The PDK used here is ASAP7 with modified .lib files: the timing, capacitance and power values were changed, while the .lef, .gds and wire RC files are unchanged. All results below are for the modified .lib, and differ from what the original PDK gives.

`config.mk`:
```
export PLATFORM = asap7
export DESIGN_NAME = read_id
export DESIGN_NICKNAME = d
export VERILOG_FILES = /design/src/rtl/read_id_pkg.sv /design/src/rtl/read_id_nand_toggle.sv /design/src/rtl/read_id.sv
export SDC_FILE = /design/constraint.sdc
export NUM_CORES = 1
export LEC_CHECK = 0
export BC_NLDM_LIB_FILES = /design/modified/asap7sc7p5t_AO_RVT_FF_nldm_211120.lib /design/modified/asap7sc7p5t_INVBUF_RVT_FF_nldm_220122.lib /design/modified/asap7sc7p5t_OA_RVT_FF_nldm_211120.lib /design/modified/asap7sc7p5t_SIMPLE_RVT_FF_nldm_211120.lib /design/modified/asap7sc7p5t_SEQ_RVT_FF_nldm_220123.lib
export BUFFER_PORTS_ARGS = -buffer_cell BUFx2_ASAP7_75t_R
export CAP_MARGIN = 20
export CORE_MARGIN = 1
export CORE_UTILIZATION = 50
export CORNER = BC
export CTS_CLUSTER_SIZE = 24
export DETAILED_ROUTE_END_ITERATION = 16
export GPL_ROUTABILITY_DRIVEN = 0
export GPL_TIMING_DRIVEN = 0
export PLACE_DENSITY_LB_ADDON = 0.3
export SYNTH_ARGS = -nofsm -noshare
export SYNTH_HDL_FRONTEND = slang
export SYNTH_SLANG_ARGS = --single-unit
```
`constraint.sdc`:
```
# times in ps, capacitances in fF
create_clock -name clk -period 170 [get_ports clk]
set_clock_uncertainty 5 [all_clocks]
set_input_delay 17 -clock clk [delete_from_list [all_inputs] [get_ports clk]]
set_output_delay 17 -clock clk [all_outputs]
set_load 1 [all_outputs]
```
`src/rtl/read_id_pkg.sv`:
```
// Shared types and constants for the NAND Read-ID sequencer.
// The FSM encoding is exported on state_reg_tb, so the enum values are fixed.
package read_id_pkg;

  typedef enum logic [1:0] {
    ST_IDLE = 2'd0,
    ST_CMD  = 2'd1,
    ST_ADDR = 2'd2,
    ST_READ = 2'd3
  } state_e;

  localparam logic [7:0] CMD_READID = 8'h90;
  localparam logic [7:0] ID_ADDR    = 8'h00;
  localparam logic [7:0] BUS_IDLE   = 8'h00;

  // Bit positions inside the exported control vector {CLE, ALE, CE_n, WE_n, RE_n}
  localparam int unsigned VEC_CLE  = 4;
  localparam int unsigned VEC_ALE  = 3;
  localparam int unsigned VEC_CE_N = 2;
  localparam int unsigned VEC_WE_N = 1;
  localparam int unsigned VEC_RE_N = 0;

  localparam logic [4:0] VEC_IDLE = 5'b00111;

  localparam logic [1:0] DEVID_IDX   = 2'd1;
  localparam logic [1:0] LAST_ID_IDX = 2'd3;

  function automatic logic [4:0] pack_ctrl(input logic cle, input logic ale,
                                           input logic ce_n, input logic we_n,
                                           input logic re_n);
    logic [4:0] v;
    v           = '0;
    v[VEC_CLE]  = cle;
    v[VEC_ALE]  = ale;
    v[VEC_CE_N] = ce_n;
    v[VEC_WE_N] = we_n;
    v[VEC_RE_N] = re_n;
    return v;
  endfunction

endpackage

```
`src/rtl/read_id_nand_toggle.sv`:
```
// Strobe generator: while enabled, a 4-phase cycle with the strobe low for
// phases 0-1, high for 2-3, and a done pulse in phase 3.
module nand_toggle (
  input  logic clk,
  input  logic reset,
  input  logic en,
  output logic tog_n,
  output logic done
);

  logic [1:0] phase_q;
  logic [1:0] phase_d;

  always_comb begin
    phase_d = 2'd0;
    if (en) begin
      phase_d = phase_q + 2'd1;
    end
  end

  always_ff @(posedge clk or negedge reset) begin
    if (!reset) begin
      phase_q <= 2'd0;
    end else begin
      phase_q <= phase_d;
    end
  end

  // The phase counter is parked at 0 while disabled, so the strobe idles high
  always_comb begin
    tog_n = 1'b1;
    done  = 1'b0;
    if (en) begin
      tog_n = phase_q[1];
      done  = (phase_q == 2'd3);
    end
  end

endmodule

```
`src/rtl/read_id.sv`:
```
// NAND Read-ID sequencer: CMD 0x90, ADDR 0x00, tWHR wait, then four RE# strobes
// capturing the ID bytes. Internal state is exported on the *_tb ports for debug.
module read_id
  import read_id_pkg::*;
(
  input  logic       clk,
  input  logic       reset,
  input  logic [7:0] input_data,
  output logic [7:0] output_data,
  output logic       IDread_done,
  output logic       toggleDone_tb,
  output logic       dummy_cnt_tb,
  output logic [1:0] state_reg_tb,
  output logic [1:0] IDread_cnt_tb,
  output logic [7:0] DevID_tb,
  output logic [4:0] outputVEC_tb
);

  state_e     state_q, state_d;
  logic       addr_sent_q, addr_sent_d;
  logic       dummy_q, dummy_d;
  logic [1:0] id_cnt_q, id_cnt_d;
  logic       done_q, done_d;
  logic [7:0] devid_q, devid_d;

  logic tog_en;
  logic tog_n;
  logic tog_done;

  // One strobe generator is shared: WE# in CMD/ADDR, RE# in READ
  assign tog_en = (state_q == ST_CMD)
               || ((state_q == ST_ADDR) && !addr_sent_q)
               || (state_q == ST_READ);

  nand_toggle u_toggle (
    .clk   (clk),
    .reset (reset),
    .en    (tog_en),
    .tog_n (tog_n),
    .done  (tog_done)
  );

  always_ff @(posedge clk or negedge reset) begin
    if (!reset) begin
      state_q     <= ST_IDLE;
      addr_sent_q <= 1'b0;
      dummy_q     <= 1'b0;
      id_cnt_q    <= 2'd0;
      done_q      <= 1'b0;
      devid_q     <= 8'h00;
    end else begin
      state_q     <= state_d;
      addr_sent_q <= addr_sent_d;
      dummy_q     <= dummy_d;
      id_cnt_q    <= id_cnt_d;
      done_q      <= done_d;
      devid_q     <= devid_d;
    end
  end

  always_comb begin
    state_d     = state_q;
    addr_sent_d = addr_sent_q;
    dummy_d     = dummy_q;
    id_cnt_d    = id_cnt_q;
    done_d      = done_q;
    devid_d     = devid_q;

    unique case (state_q)
      ST_IDLE: begin
        if (input_data == CMD_READID) begin
          state_d  = ST_CMD;
          done_d   = 1'b0;
          id_cnt_d = 2'd0;
        end
      end

      ST_CMD: begin
        if (tog_done) begin
          state_d = ST_ADDR;
        end
      end

      // addr_sent splits ADDR into the WE# strobe and the two-cycle tWHR wait
      ST_ADDR: begin
        if (!addr_sent_q) begin
          if (tog_done) begin
            addr_sent_d = 1'b1;
          end
        end else if (dummy_q) begin
          state_d     = ST_READ;
          dummy_d     = 1'b0;
          addr_sent_d = 1'b0;
        end else begin
          dummy_d = 1'b1;
        end
      end

      ST_READ: begin
        if (tog_done) begin
          if (id_cnt_q == DEVID_IDX) begin
            devid_d = input_data;
          end
          id_cnt_d = id_cnt_q + 2'd1;
          if (id_cnt_q == LAST_ID_IDX) begin
            done_d  = 1'b1;
            state_d = ST_IDLE;
          end
        end
      end

      default: begin
        state_d = ST_IDLE;
      end
    endcase
  end

  always_comb begin
    output_data  = BUS_IDLE;
    outputVEC_tb = VEC_IDLE;
    unique case (state_q)
      ST_IDLE: begin
        output_data  = BUS_IDLE;
        outputVEC_tb = VEC_IDLE;
      end
      ST_CMD: begin
        output_data  = CMD_READID;
        outputVEC_tb = pack_ctrl(1'b1, 1'b0, 1'b0, tog_n, 1'b1);
      end
      ST_ADDR: begin
        output_data  = ID_ADDR;
        outputVEC_tb = pack_ctrl(1'b0, 1'b1, 1'b0, tog_n, 1'b1);
      end
      ST_READ: begin
        output_data  = BUS_IDLE;
        outputVEC_tb = pack_ctrl(1'b0, 1'b0, 1'b0, 1'b1, tog_n);
      end
      default: begin
        output_data  = BUS_IDLE;
        outputVEC_tb = VEC_IDLE;
      end
    endcase
  end

  assign IDread_done   = done_q;
  assign toggleDone_tb = tog_done;
  assign dummy_cnt_tb  = dummy_q;
  assign state_reg_tb  = state_q;
  assign IDread_cnt_tb = id_cnt_q;
  assign DevID_tb      = devid_q;

endmodule

```
`asap7_excerpts/config.mk`:
```
# Excerpt of asap7/config.mk
# A value set with ?= is a default, which the design's own settings replace.
export DONT_USE_CELLS          = *x1p*_ASAP7* *xp*_ASAP7*
export DONT_USE_CELLS          += SDF* ICG*
export IO_PLACER_H             ?= M4
export IO_PLACER_V             ?= M5
export MIN_ROUTING_LAYER       ?= M2
export MIN_CLK_ROUTING_LAYER   ?= M4
export MAX_ROUTING_LAYER       ?= M7
```
`asap7_excerpts/tech.lef`:
```
# Excerpt of asap7/lef/asap7_tech_1x_201209.lef
LAYER M1
  TYPE ROUTING ;
  DIRECTION VERTICAL ;
  PITCH 0.036 ;
  WIDTH 0.018 ;
END M1
LAYER M2
  TYPE ROUTING ;
  DIRECTION HORIZONTAL ;
  WIDTH 0.018 ;
  PITCH 0.045 0.036 ;
END M2
LAYER M3
  TYPE ROUTING ;
  DIRECTION VERTICAL ;
  PITCH 0.036 ;
  WIDTH 0.018 ;
END M3
LAYER M4
  TYPE ROUTING ;
  DIRECTION HORIZONTAL ;
  PITCH 0.048 ;
  WIDTH 0.024 ;
END M4
LAYER M5
  TYPE ROUTING ;
  DIRECTION VERTICAL ;
  PITCH 0.048 ;
  WIDTH 0.024 ;
END M5
LAYER M6
  TYPE ROUTING ;
  DIRECTION HORIZONTAL ;
  PITCH 0.064 ;
  WIDTH 0.032 ;
END M6
LAYER M7
  TYPE ROUTING ;
  DIRECTION VERTICAL ;
  PITCH 0.064 ;
  WIDTH 0.032 ;
  TYPE ROUTING ;
  DIRECTION VERTICAL ;
END M7
# Excerpt of asap7/lef/asap7sc7p5t_28_R_1x_220121a.lef
SITE asap7sc7p5t
  CLASS CORE ;
  SIZE 0.054 BY 0.270 ;
END asap7sc7p5t
```
`asap7_excerpts/setRC.tcl`:
```
# Excerpt of asap7/setRC.tcl
# kohm/um and fF/um, for estimates until the routed wires are extracted.
set_layer_rc -layer M2 -resistance 4.62311E-02 -capacitance 1.84542E-01
set_layer_rc -layer M3 -resistance 3.63251E-02 -capacitance 1.53955E-01
set_layer_rc -layer M4 -resistance 2.03083E-02 -capacitance 1.89434E-01
set_layer_rc -layer M5 -resistance 1.93005E-02 -capacitance 1.71593E-01
set_layer_rc -layer M6 -resistance 1.18619E-02 -capacitance 1.76146E-01
set_layer_rc -layer M7 -resistance 1.25311E-02 -capacitance 1.47030E-01
set_wire_rc -signal -resistance 3.23151E-02 -capacitance 1.73323E-01
set_wire_rc -clock -resistance 5.13971E-02 -capacitance 1.44549E-01
```
`asap7_excerpts/modified/cells.lib`:
```
/* modified .lib: these are not the original PDK's values */
/* An excerpt, not the whole library; the values are the modified ones that the flow read. Cells:
   for some kinds of gate, the type with the most instances after synthesis. Some cells of the worst
   setup path after layout are included. Some of that path's arcs have their delay table, with only
   the index points near the path's slews and loads. The other tables are samples, cut to their
   first index points. All files have the units and conditions of the first. Everything else is left
   out. */
/* /design/modified/asap7sc7p5t_AO_RVT_FF_nldm_211120.lib (modified) */
library (asap7sc7p5t_AO_RVT_FF_nldm_211120) {
  delay_model : table_lookup;
  capacitive_load_unit (1,ff);
  leakage_power_unit : "1pW";
  time_unit : "1ps";
  voltage_unit : "1V";
  nom_voltage : 0.77;
  lu_table_template (delay_template_7x7_x1) {
    variable_1 : input_net_transition;
    variable_2 : total_output_net_capacitance;
  }
  cell (AO21x1_ASAP7_75t_R) {
    area : 0.08748;
    leakage_power () {
      value : 83.6554;
    }
    pin (Y) {
      direction : output;
      function : "(A1 * A2) + (B)";
      timing () {
        related_pin : "A1";
        timing_sense : positive_unate;
        timing_type : combinational;
        cell_rise (delay_template_7x7_x1) {
          index_1 ("5, 10");
          index_2 ("0.72, 1.44");
          values ( \
            "11.075, 13.118", \
            "11.8635, 13.91" \
          );
        }
      }
    }
    pin (A1) {
      direction : input;
      capacitance : 0.607608;
    }
    pin (A2) {
      direction : input;
      capacitance : 0.62149;
    }
    pin (B) {
      direction : input;
      capacitance : 0.621774;
    }
  }
}
/* /design/modified/asap7sc7p5t_INVBUF_RVT_FF_nldm_220122.lib (modified) */
library (asap7sc7p5t_INVBUF_RVT_FF_nldm_211120) {
  lu_table_template (delay_template_7x7_x1) {
    variable_1 : input_net_transition;
    variable_2 : total_output_net_capacitance;
  }
  cell (BUFx2_ASAP7_75t_R) {
    area : 0.0729;
    leakage_power () {
      value : 60.885;
    }
    pin (Y) {
      direction : output;
      function : "A";
      timing () {
        related_pin : "A";
        timing_sense : positive_unate;
        timing_type : combinational;
        cell_fall (delay_template_7x7_x1) {
          index_1 ("5, 10");
          index_2 ("1.44, 2.88, 5.76");
          values ( \
            "15.4044, 17.9463, 22.3341", \
            "17.2879, 19.8319, 24.186" \
          );
        }
      }
    }
    pin (A) {
      direction : input;
      capacitance : 0.467404;
    }
  }
  cell (BUFx6f_ASAP7_75t_R) {
    area : 0.1458;
    pin (Y) {
      direction : output;
      function : "A";
      timing () {
        related_pin : "A";
        timing_sense : positive_unate;
        timing_type : combinational;
        cell_fall (delay_template_7x7_x1) {
          index_1 ("5, 10, 20");
          index_2 ("2.88, 5.76, 11.52, 23.04");
          values ( \
            "13.4114, 15.2869, 18.4388, 24.0299", \
            "15.3699, 17.2317, 20.4067, 25.9867", \
            "18.9067, 20.7974, 23.9142, 29.4911" \
          );
        }
      }
    }
    pin (A) {
      direction : input;
      capacitance : 1.07986;
    }
  }
  cell (INVx1_ASAP7_75t_R) {
    area : 0.04374;
    leakage_power () {
      value : 35.8778;
    }
    pin (Y) {
      direction : output;
      function : "!A";
    }
    pin (A) {
      direction : input;
      capacitance : 0.676879;
    }
  }
  cell (INVx3_ASAP7_75t_R) {
    area : 0.0729;
    pin (Y) {
      direction : output;
      function : "!A";
      timing () {
        related_pin : "A";
        timing_sense : negative_unate;
        timing_type : combinational;
        cell_rise (delay_template_7x7_x1) {
          index_1 ("10, 20");
          index_2 ("2.88, 5.76");
          values ( \
            "8.04074, 11.0482", \
            "10.5125, 14.4576" \
          );
        }
      }
    }
    pin (A) {
      direction : input;
      capacitance : 1.93986;
    }
  }
}
/* /design/modified/asap7sc7p5t_OA_RVT_FF_nldm_211120.lib (modified) */
library (asap7sc7p5t_OA_RVT_FF_nldm_211120) {
  lu_table_template (delay_template_7x7_x1) {
    variable_1 : input_net_transition;
    variable_2 : total_output_net_capacitance;
  }
  power_lut_template (power_template_7x7_x1) {
    variable_1 : input_transition_time;
    variable_2 : total_output_net_capacitance;
  }
  cell (OA21x2_ASAP7_75t_R) {
    area : 0.10206;
    leakage_power () {
      value : 155.095;
    }
    pin (Y) {
      direction : output;
      function : "(A1 * B) + (A2 * B)";
      internal_power () {
        related_pin : "B";
        when : "(!A1 * A2)";
        rise_power (power_template_7x7_x1) {
          index_1 ("5, 10, 20");
          index_2 ("1.44, 2.88");
          values ( \
            "0.446622, 0.467291", \
            "0.434486, 0.453783", \
            "0.424703, 0.438512" \
          );
        }
      }
    }
    pin (A1) {
      direction : input;
      capacitance : 0.531787;
    }
    pin (A2) {
      direction : input;
      capacitance : 0.557701;
    }
    pin (B) {
      direction : input;
      capacitance : 0.547236;
    }
  }
  cell (OAI21x1_ASAP7_75t_R) {
    area : 0.11664;
    pin (Y) {
      direction : output;
      function : "(!A1 * !A2) + (!B)";
      timing () {
        related_pin : "A2";
        timing_sense : negative_unate;
        timing_type : combinational;
        cell_fall (delay_template_7x7_x1) {
          index_1 ("5, 10");
          index_2 ("0.72, 1.44");
          values ( \
            "6.1407, 7.62529", \
            "7.03989, 8.62288" \
          );
        }
      }
    }
    pin (A1) {
      direction : input;
      capacitance : 1.06572;
    }
    pin (A2) {
      direction : input;
      capacitance : 0.927871;
    }
    pin (B) {
      direction : input;
      capacitance : 1.18585;
    }
  }
}
/* /design/modified/asap7sc7p5t_SIMPLE_RVT_FF_nldm_211120.lib (modified) */
library (asap7sc7p5t_SIMPLE_RVT_FF_nldm_250407) {
  lu_table_template (delay_template_7x7) {
    variable_1 : input_net_transition;
    variable_2 : total_output_net_capacitance;
  }
  power_lut_template (power_template_7x7) {
    variable_1 : input_transition_time;
    variable_2 : total_output_net_capacitance;
  }
  cell (AND2x2_ASAP7_75t_R) {
    area : 0.08748;
    cell_leakage_power : 89.5617;
    leakage_power () {
      value : 89.5617;
    }
    pin (Y) {
      direction : output;
      function : "(A * B)";
    }
    pin (A) {
      direction : input;
      capacitance : 0.548561;
    }
    pin (B) {
      direction : input;
      capacitance : 0.559701;
    }
  }
  cell (AND3x1_ASAP7_75t_R) {
    area : 0.08748;
    pin (Y) {
      direction : output;
      function : "(A * B * C)";
      timing () {
        related_pin : "B";
        timing_sense : positive_unate;
        timing_type : combinational;
        cell_rise (delay_template_7x7) {
          index_1 ("10, 20, 40");
          index_2 ("0.72, 1.44");
          values ( \
            "14.7064, 16.8619", \
            "16.2508, 18.4183", \
            "18.492, 20.718" \
          );
        }
      }
    }
    pin (A) {
      direction : input;
      capacitance : 0.633722;
    }
    pin (B) {
      direction : input;
      capacitance : 0.594074;
    }
    pin (C) {
      direction : input;
      capacitance : 0.626054;
    }
  }
  cell (NAND2x1_ASAP7_75t_R) {
    area : 0.08748;
    cell_leakage_power : 48.9253;
    leakage_power () {
      value : 48.9253;
    }
    pin (Y) {
      direction : output;
      function : "(!A) + (!B)";
      timing () {
        related_pin : "A";
        timing_sense : negative_unate;
        timing_type : combinational;
        cell_rise (delay_template_7x7) {
          index_1 ("5, 10, 20");
          index_2 ("0.72, 1.44, 2.88");
          values ( \
            "6.1264, 7.70819, 10.7829", \
            "7.42124, 9.01248, 12.1082", \
            "9.7125, 11.6058, 14.8236" \
          );
        }
      }
    }
    pin (A) {
      direction : input;
      capacitance : 0.949502;
    }
    pin (B) {
      direction : input;
      capacitance : 0.950884;
    }
  }
  cell (NOR2x1_ASAP7_75t_R) {
    area : 0.08748;
    cell_leakage_power : 30.7348;
    leakage_power () {
      value : 30.7348;
    }
    pin (Y) {
      direction : output;
      function : "(!A * !B)";
      timing () {
        related_pin : "A";
        timing_sense : negative_unate;
        timing_type : combinational;
        cell_rise (delay_template_7x7) {
          index_1 ("5, 10, 20");
          index_2 ("0.72, 1.44, 2.88");
          values ( \
            "8.16867, 10.443, 14.8912", \
            "9.63594, 11.9828, 16.4533", \
            "11.5263, 14.3244, 19.2918" \
          );
        }
      }
    }
    pin (A) {
      direction : input;
      capacitance : 0.729925;
    }
    pin (B) {
      direction : input;
      capacitance : 0.739807;
    }
  }
  cell (OR3x1_ASAP7_75t_R) {
    area : 0.08748;
    cell_leakage_power : 48.0524;
    leakage_power () {
      value : 48.0524;
    }
    pin (Y) {
      direction : output;
      function : "(A) + (B) + (C)";
      timing () {
        related_pin : "A";
        timing_sense : positive_unate;
        timing_type : combinational;
        cell_rise (delay_template_7x7) {
          index_1 ("5, 10");
          index_2 ("0.72, 1.44, 2.88");
          values ( \
            "7.68886, 9.2909, 12.2937", \
            "8.77199, 10.3761, 13.3846" \
          );
        }
      }
      internal_power () {
        related_pin : "C";
        rise_power (power_template_7x7) {
          index_1 ("5, 10, 20");
          index_2 ("0.72, 1.44");
          values ( \
            "0.389531, 0.402278", \
            "0.379834, 0.38997", \
            "0.370737, 0.379802" \
          );
        }
      }
    }
    pin (A) {
      direction : input;
      capacitance : 0.53603;
    }
    pin (B) {
      direction : input;
      capacitance : 0.502813;
    }
    pin (C) {
      direction : input;
      capacitance : 0.52994;
    }
  }
  cell (TIEHIx1_ASAP7_75t_R) {
    area : 0.04374;
    cell_leakage_power : 1.08106;
    leakage_power () {
      value : 1.08106;
    }
    pin (H) {
      direction : output;
      function : "1";
    }
  }
  cell (XNOR2x2_ASAP7_75t_R) {
    area : 0.16038;
    cell_leakage_power : 112.686;
    leakage_power () {
      value : 112.686;
    }
    pin (Y) {
      direction : output;
      function : "(A * B) + (!A * !B)";
      timing () {
        related_pin : "A";
        timing_sense : non_unate;
        timing_type : combinational;
        cell_rise (delay_template_7x7) {
          index_1 ("5, 10, 20");
          index_2 ("1.44, 2.88");
          values ( \
            "27.7853, 30.8236", \
            "29.3335, 32.3791", \
            "32.0433, 35.085" \
          );
        }
      }
    }
    pin (A) {
      direction : input;
      capacitance : 1.02813;
    }
    pin (B) {
      direction : input;
      capacitance : 0.963623;
    }
  }
}
/* /design/modified/asap7sc7p5t_SEQ_RVT_FF_nldm_220123.lib (modified) */
library (asap7sc7p5t_SEQ_RVT_FF_nldm_220123) {
  lu_table_template (delay_template_7x7) {
    variable_1 : input_net_transition;
    variable_2 : total_output_net_capacitance;
  }
  power_lut_template (passive_power_template_7x1) {
    variable_1 : input_transition_time;
  }
  cell (DFFASRHQNx1_ASAP7_75t_R) {
    area : 0.37908;
    leakage_power () {
      value : 255.499;
    }
    pin (QN) {
      direction : output;
      function : "IQN";
      timing () {
        related_pin : "CLK";
        timing_sense : non_unate;
        timing_type : rising_edge;
        cell_fall (delay_template_7x7) {
          index_1 ("10, 20, 40");
          index_2 ("0.72, 1.44, 2.88");
          values ( \
            "28.541, 31.4834, 36.2209", \
            "30.6426, 33.5804, 38.3243", \
            "33.7552, 36.6905, 41.4275" \
          );
        }
      }
    }
    pin (CLK) {
      direction : input;
      capacitance : 0.362269;
      internal_power () {
        when : "(!D * !RESETN * !SETN * !QN)";
        rise_power (passive_power_template_7x1) {
          index_1 ("5, 10, 20");
          values ( \
            "0.40809, 0.402185, 0.396466" \
          );
        }
      }
    }
    pin (D) {
      direction : input;
      capacitance : 0.448869;
    }
    pin (RESETN) {
      direction : input;
      capacitance : 0.578094;
    }
    pin (SETN) {
      direction : input;
      capacitance : 0.838411;
    }
    ff (IQN,IQNN) {
      clear : "!SETN";
      clocked_on : "CLK";
      next_state : "!D";
      preset : "!RESETN";
    }
  }
}
```
# results with the modified .lib
Cells and area after synthesis, for the excerpt's cell types:

Cells by type
* DFFASRHQNx1: count 17, total area 6.444 um2
* INVx1: count 16, total area 0.700 um2
* OA21x2: count 10, total area 1.021 um2
* OR3x1: count 10, total area 0.875 um2
* BUFx2: count 9, total area 0.656 um2
* NOR2x1: count 7, total area 0.612 um2
* AND2x2: count 4, total area 0.350 um2
* BUFx6f: count 3, total area 0.437 um2
* AO21x1: count 3, total area 0.262 um2
* XNOR2x2: count 2, total area 0.321 um2
* OAI21x1: count 2, total area 0.233 um2
* AND3x1: count 2, total area 0.175 um2
* NAND2x1: count 2, total area 0.175 um2
* TIEHIx1: count 1, total area 0.044 um2
* types not in the excerpt (11): count 18, total area 1.968 um2
* all cells: count 106, total area 14.274 um2

Worst setup path after layout, arc by arc:

With extracted wires. A load is pins plus wire; the timer also models wire resistance, so a delay can differ from the table's value at that load.

* path type: register -> output
* clock arrival at the launching flip-flop: 35.3 ps

Arc by arc
* DFFASRHQNx1: pins CLK to QN, transitions rise to fall, wire delay to the input 0.0 ps, input transition 20.7 ps, fanout 1, output load 1.17 fF, cell delay 32.5 ps
* BUFx6f: pins A to Y, transitions fall to fall, wire delay to the input 0.1 ps, input transition 12.9 ps, fanout 10, output load 9.64 fF, cell delay 19.6 ps
* INVx3: pins A to Y, transitions fall to rise, wire delay to the input 1.9 ps, input transition 15.9 ps, fanout 7, output load 5.24 fF, cell delay 12.3 ps
* AND3x1: pins B to Y, transitions rise to rise, wire delay to the input 0.2 ps, input transition 16.3 ps, fanout 1, output load 1.02 fF, cell delay 16.6 ps
* OAI21x1: pins A2 to Y, transitions rise to fall, wire delay to the input 0.1 ps, input transition 9.1 ps, fanout 1, output load 0.68 fF, cell delay 6.8 ps
* BUFx2: pins A to Y, transitions fall to fall, wire delay to the input 0.0 ps, input transition 9.2 ps, fanout 1, output load 1.19 fF, cell delay 16.5 ps

* arrival: 141.9 ps
* data required time: 148.0 ps
* slack: 6.1 ps

# results with the modified .lib
==> flow_metrics.tcl <==
set metrics [dict create \
    crit_chain "BUFx6f, INVx3, AND3x1, OAI21x1, BUFx2" \
    clkLatencyLatePin_ps 35 \
    cts_tree "done" \
    end_kind "output port" \
    wire_per_inst_um 1.31 \
    synth_area_sq_um 14.3 \
    core_sq_um 27.1 \
    hold_violations 0 \
    diodes 0 \
    critical_path_class "reg -> out" \
    layout_common_cells "BUFx2, DFFASRHQNx1, TIEHIx1" \
    syn_inst 106 \
    io_pins 38 \
    grt_max_degree 15 \
    required_ps 148 \
    synth_simple_gate_area_share_pct 23.5 \
    wirelength_um 268 \
    status "finished, final reports clean" \
    final_core_util_pct 70.6 \
    crit_start "state_reg_tb[1]" \
    die-area_sq_um 53.9 \
    synth_adder_area_share_pct 0 \
    setup_slack_ps 6.11 \
    dp.final_hpwl_um 216 \
    vias_per_cell 5.29 \
    htreeDepth 1 \
    grt_pass1_wl_um 442 \
    setup_violations 0 \
    yosysWarnings 1 \
    holdWs_ps 4.53 \
    hold_class "in -> reg" \
    cp_slowest_cell "DFFASRHQNx1" \
    power_density_nw_per_um2 14900 \
    drt_first_pass_iters 2 \
    yosysUniqueCellTypes 25 \
    cts_buffer_depth 2 \
    drtAntennaViolNets 0 \
    slew_headroom_pct 88.2 \
    crit_fanout 10 \
    final-seq-area_sq_um 6.44 \
    async_flop_share_pct 100 \
    drtIter0Drc 13 \
    synth-seq-cells 17 \
    globalRouteTotalUtil_pct 6.69 \
    vdd_drop_max_mv 7.67 \
    fillers 157 \
    synth_comb_area_leader "simple AND/OR/NAND/NOR gates" \
    overflow 0 \
    tightestPinTransition_ps 37.8 \
    max_cap_violations 0 \
    num_vias 1079 \
    clk_pin_slew_ps 21 \
    min_from "input_data[3]" \
    r2r_start "state_reg_tb[0]" \
    min_period_ps 164 \
    avgSynthCellArea_sq_um 0.135 \
    rows 19 \
    final_common_cell "BUFx2" \
    cts-root-buf "BUFx2" \
    syn2layout_area_growth_pct 34.3 \
    multi_input_area_sq_um 5.66 \
    start_util_pct 52.6 \
    totalNegativeSetupSlack_ps 0 \
    yosys.area_share.xor_xnor_pct 2.25 \
    ys.flop_type "DFFASRHQNx1" \
    slew_violations 0 \
    leakage_nw 9.78 \
    clock_sinks 17 \
    grt_pass1_vias 1137 \
    arrival_ps 142 \
    numPortBuffers 31 \
    place_ws_ps 24.5 \
    rsz0062_at_grt "false" \
    die-width_um 7.34 \
    fp.dieH_um 7.34 \
    drive_above_1_share_pct 44.0 \
    fmax_ghz 6.10 \
    startpoint_type "flip-flop" \
    drc 0 \
    ys_seq_area_share_pct 45.1 \
    cts_buffers 3 \
    nets 177 \
    final.period_utilization_pct 96.4 \
    slowest_delay_ps 33 \
    synth_compound_area_share_pct 13.9 \
]
[metal layers]
metal	GRT usage [%]	wire length, um	share of wire, %	up-vias
M7	0	0	0	-
M2	11.4	86	32	552
M4	3.62	31	12	29
M1	-	-	-	431
M3	13.4	125	47	67
M5	4.69	25	9.3	0
M6	0	0	0	0
[worst max-delay path: cells and delay by family (launching register included)]
| family | cells | cell delay [ps] |
|---|---|---|
| AND/OR/NAND/NOR | 1 | 17 |
| AO/OA/AOI/OAI | 1 | 7 |
| buffers and inverters | 3 | 48 |
| flip-flops | 1 | 33 |
[Yosys cell counts (2+ instances only)]
library cell  instances  share of area, %
AND4x1                3               2.1
OAI21x1               2               1.6
OA21x2               10               7.2
BUFx3                 2               1.2
INVx2                 2              0.82
AO21x1                3               1.8
AND3x1                2               1.2
AND2x2                4               2.5
BUFx2                 9               4.6
INVx1                16               4.9
AOI21x1               2               1.6
BUFx6f                3               3.1
OR5x1                 2               1.6
OR4x1                 2               1.4
OR3x1                10               6.1
NOR2x1                7               4.3
XNOR2x2               2               2.2
NAND2x1               2               1.2
DFFASRHQNx1          17                45
[layout make-up]
type	count	share of cell area, %
Buffer	13	6.16
Clock buffer	4	1.52
Inverter	18	4.33
Multi-Input combinational cell	55	29.5
Sequential cell	17	33.6
Tap cell	38	5.78
Tie cell	23	5.25
Timing Repair Buffer	36	13.8
[path summary, 6_finish.rpt]
kind                                             to  slack [ps]  depth (start not counted)
worst max-delay path                outputVEC_tb[1]           6                          5
worst min-delay path                    DevID_tb[3]           5                          3
worst max register to register          DevID_tb[4]          16                          5
worst min register to register          addr_sent_q          27                          1
max in group asynchronous       u_toggle.phase_q[0]         113                          4
min in group asynchronous           state_reg_tb[0]          10                          3
[kinds of logic (layout without fill, tap and decap cells)]
family	after synthesis	after routing
AND/OR/NAND/NOR	35	35
flip-flops	17	17
AO/OA/AOI/OAI	18	18
XOR/XNOR	2	2
other	2	23
buffers and inverters	32	71
[what timing repair did]
item | CTS | global route
resized for setup | 0 | 1
hold buffers | 3 | 0
setup endpoints to repair | 2 | 1
setup buffers | 2 | 0
hold endpoints to repair | 17 | 0
pin swaps | 0 | 0
[sequential cells by signal, summed over array words and instances, names as in the netlist]
register and flops:
addr_sent_q 1, IDread_done 1, DevID_tb 8, IDread_cnt_tb 2
dummy_cnt_tb 1, u_toggle.phase_q 2, state_reg_tb 2
[metrics by stage]
stage | std cells | total power, mW | cell area (sq um)
after floorplan | 127 | 0.172 | 15.2
after global placement | 196 | 0.198 | 18.6
after detailed placement | 196 | 0.199 | 18.6
after CTS | 204 | 0.288 | 19.2
after global routing | 204 | 0.296 | 19.2
final | 204 | 0.287 | 19.2
[where the power goes]
| part | total (mW) | internal (mW) | switching [mW] |
|---|---|---|---|
| clock network | 0.0856 | 0.0484 | 0.0373 |
| registers | 0.111 | 0.109 | 0.00254 |
| logic | 0.0897 | 0.0562 | 0.0335 |
Note: power is estimated with default switching activity, not from simulation.
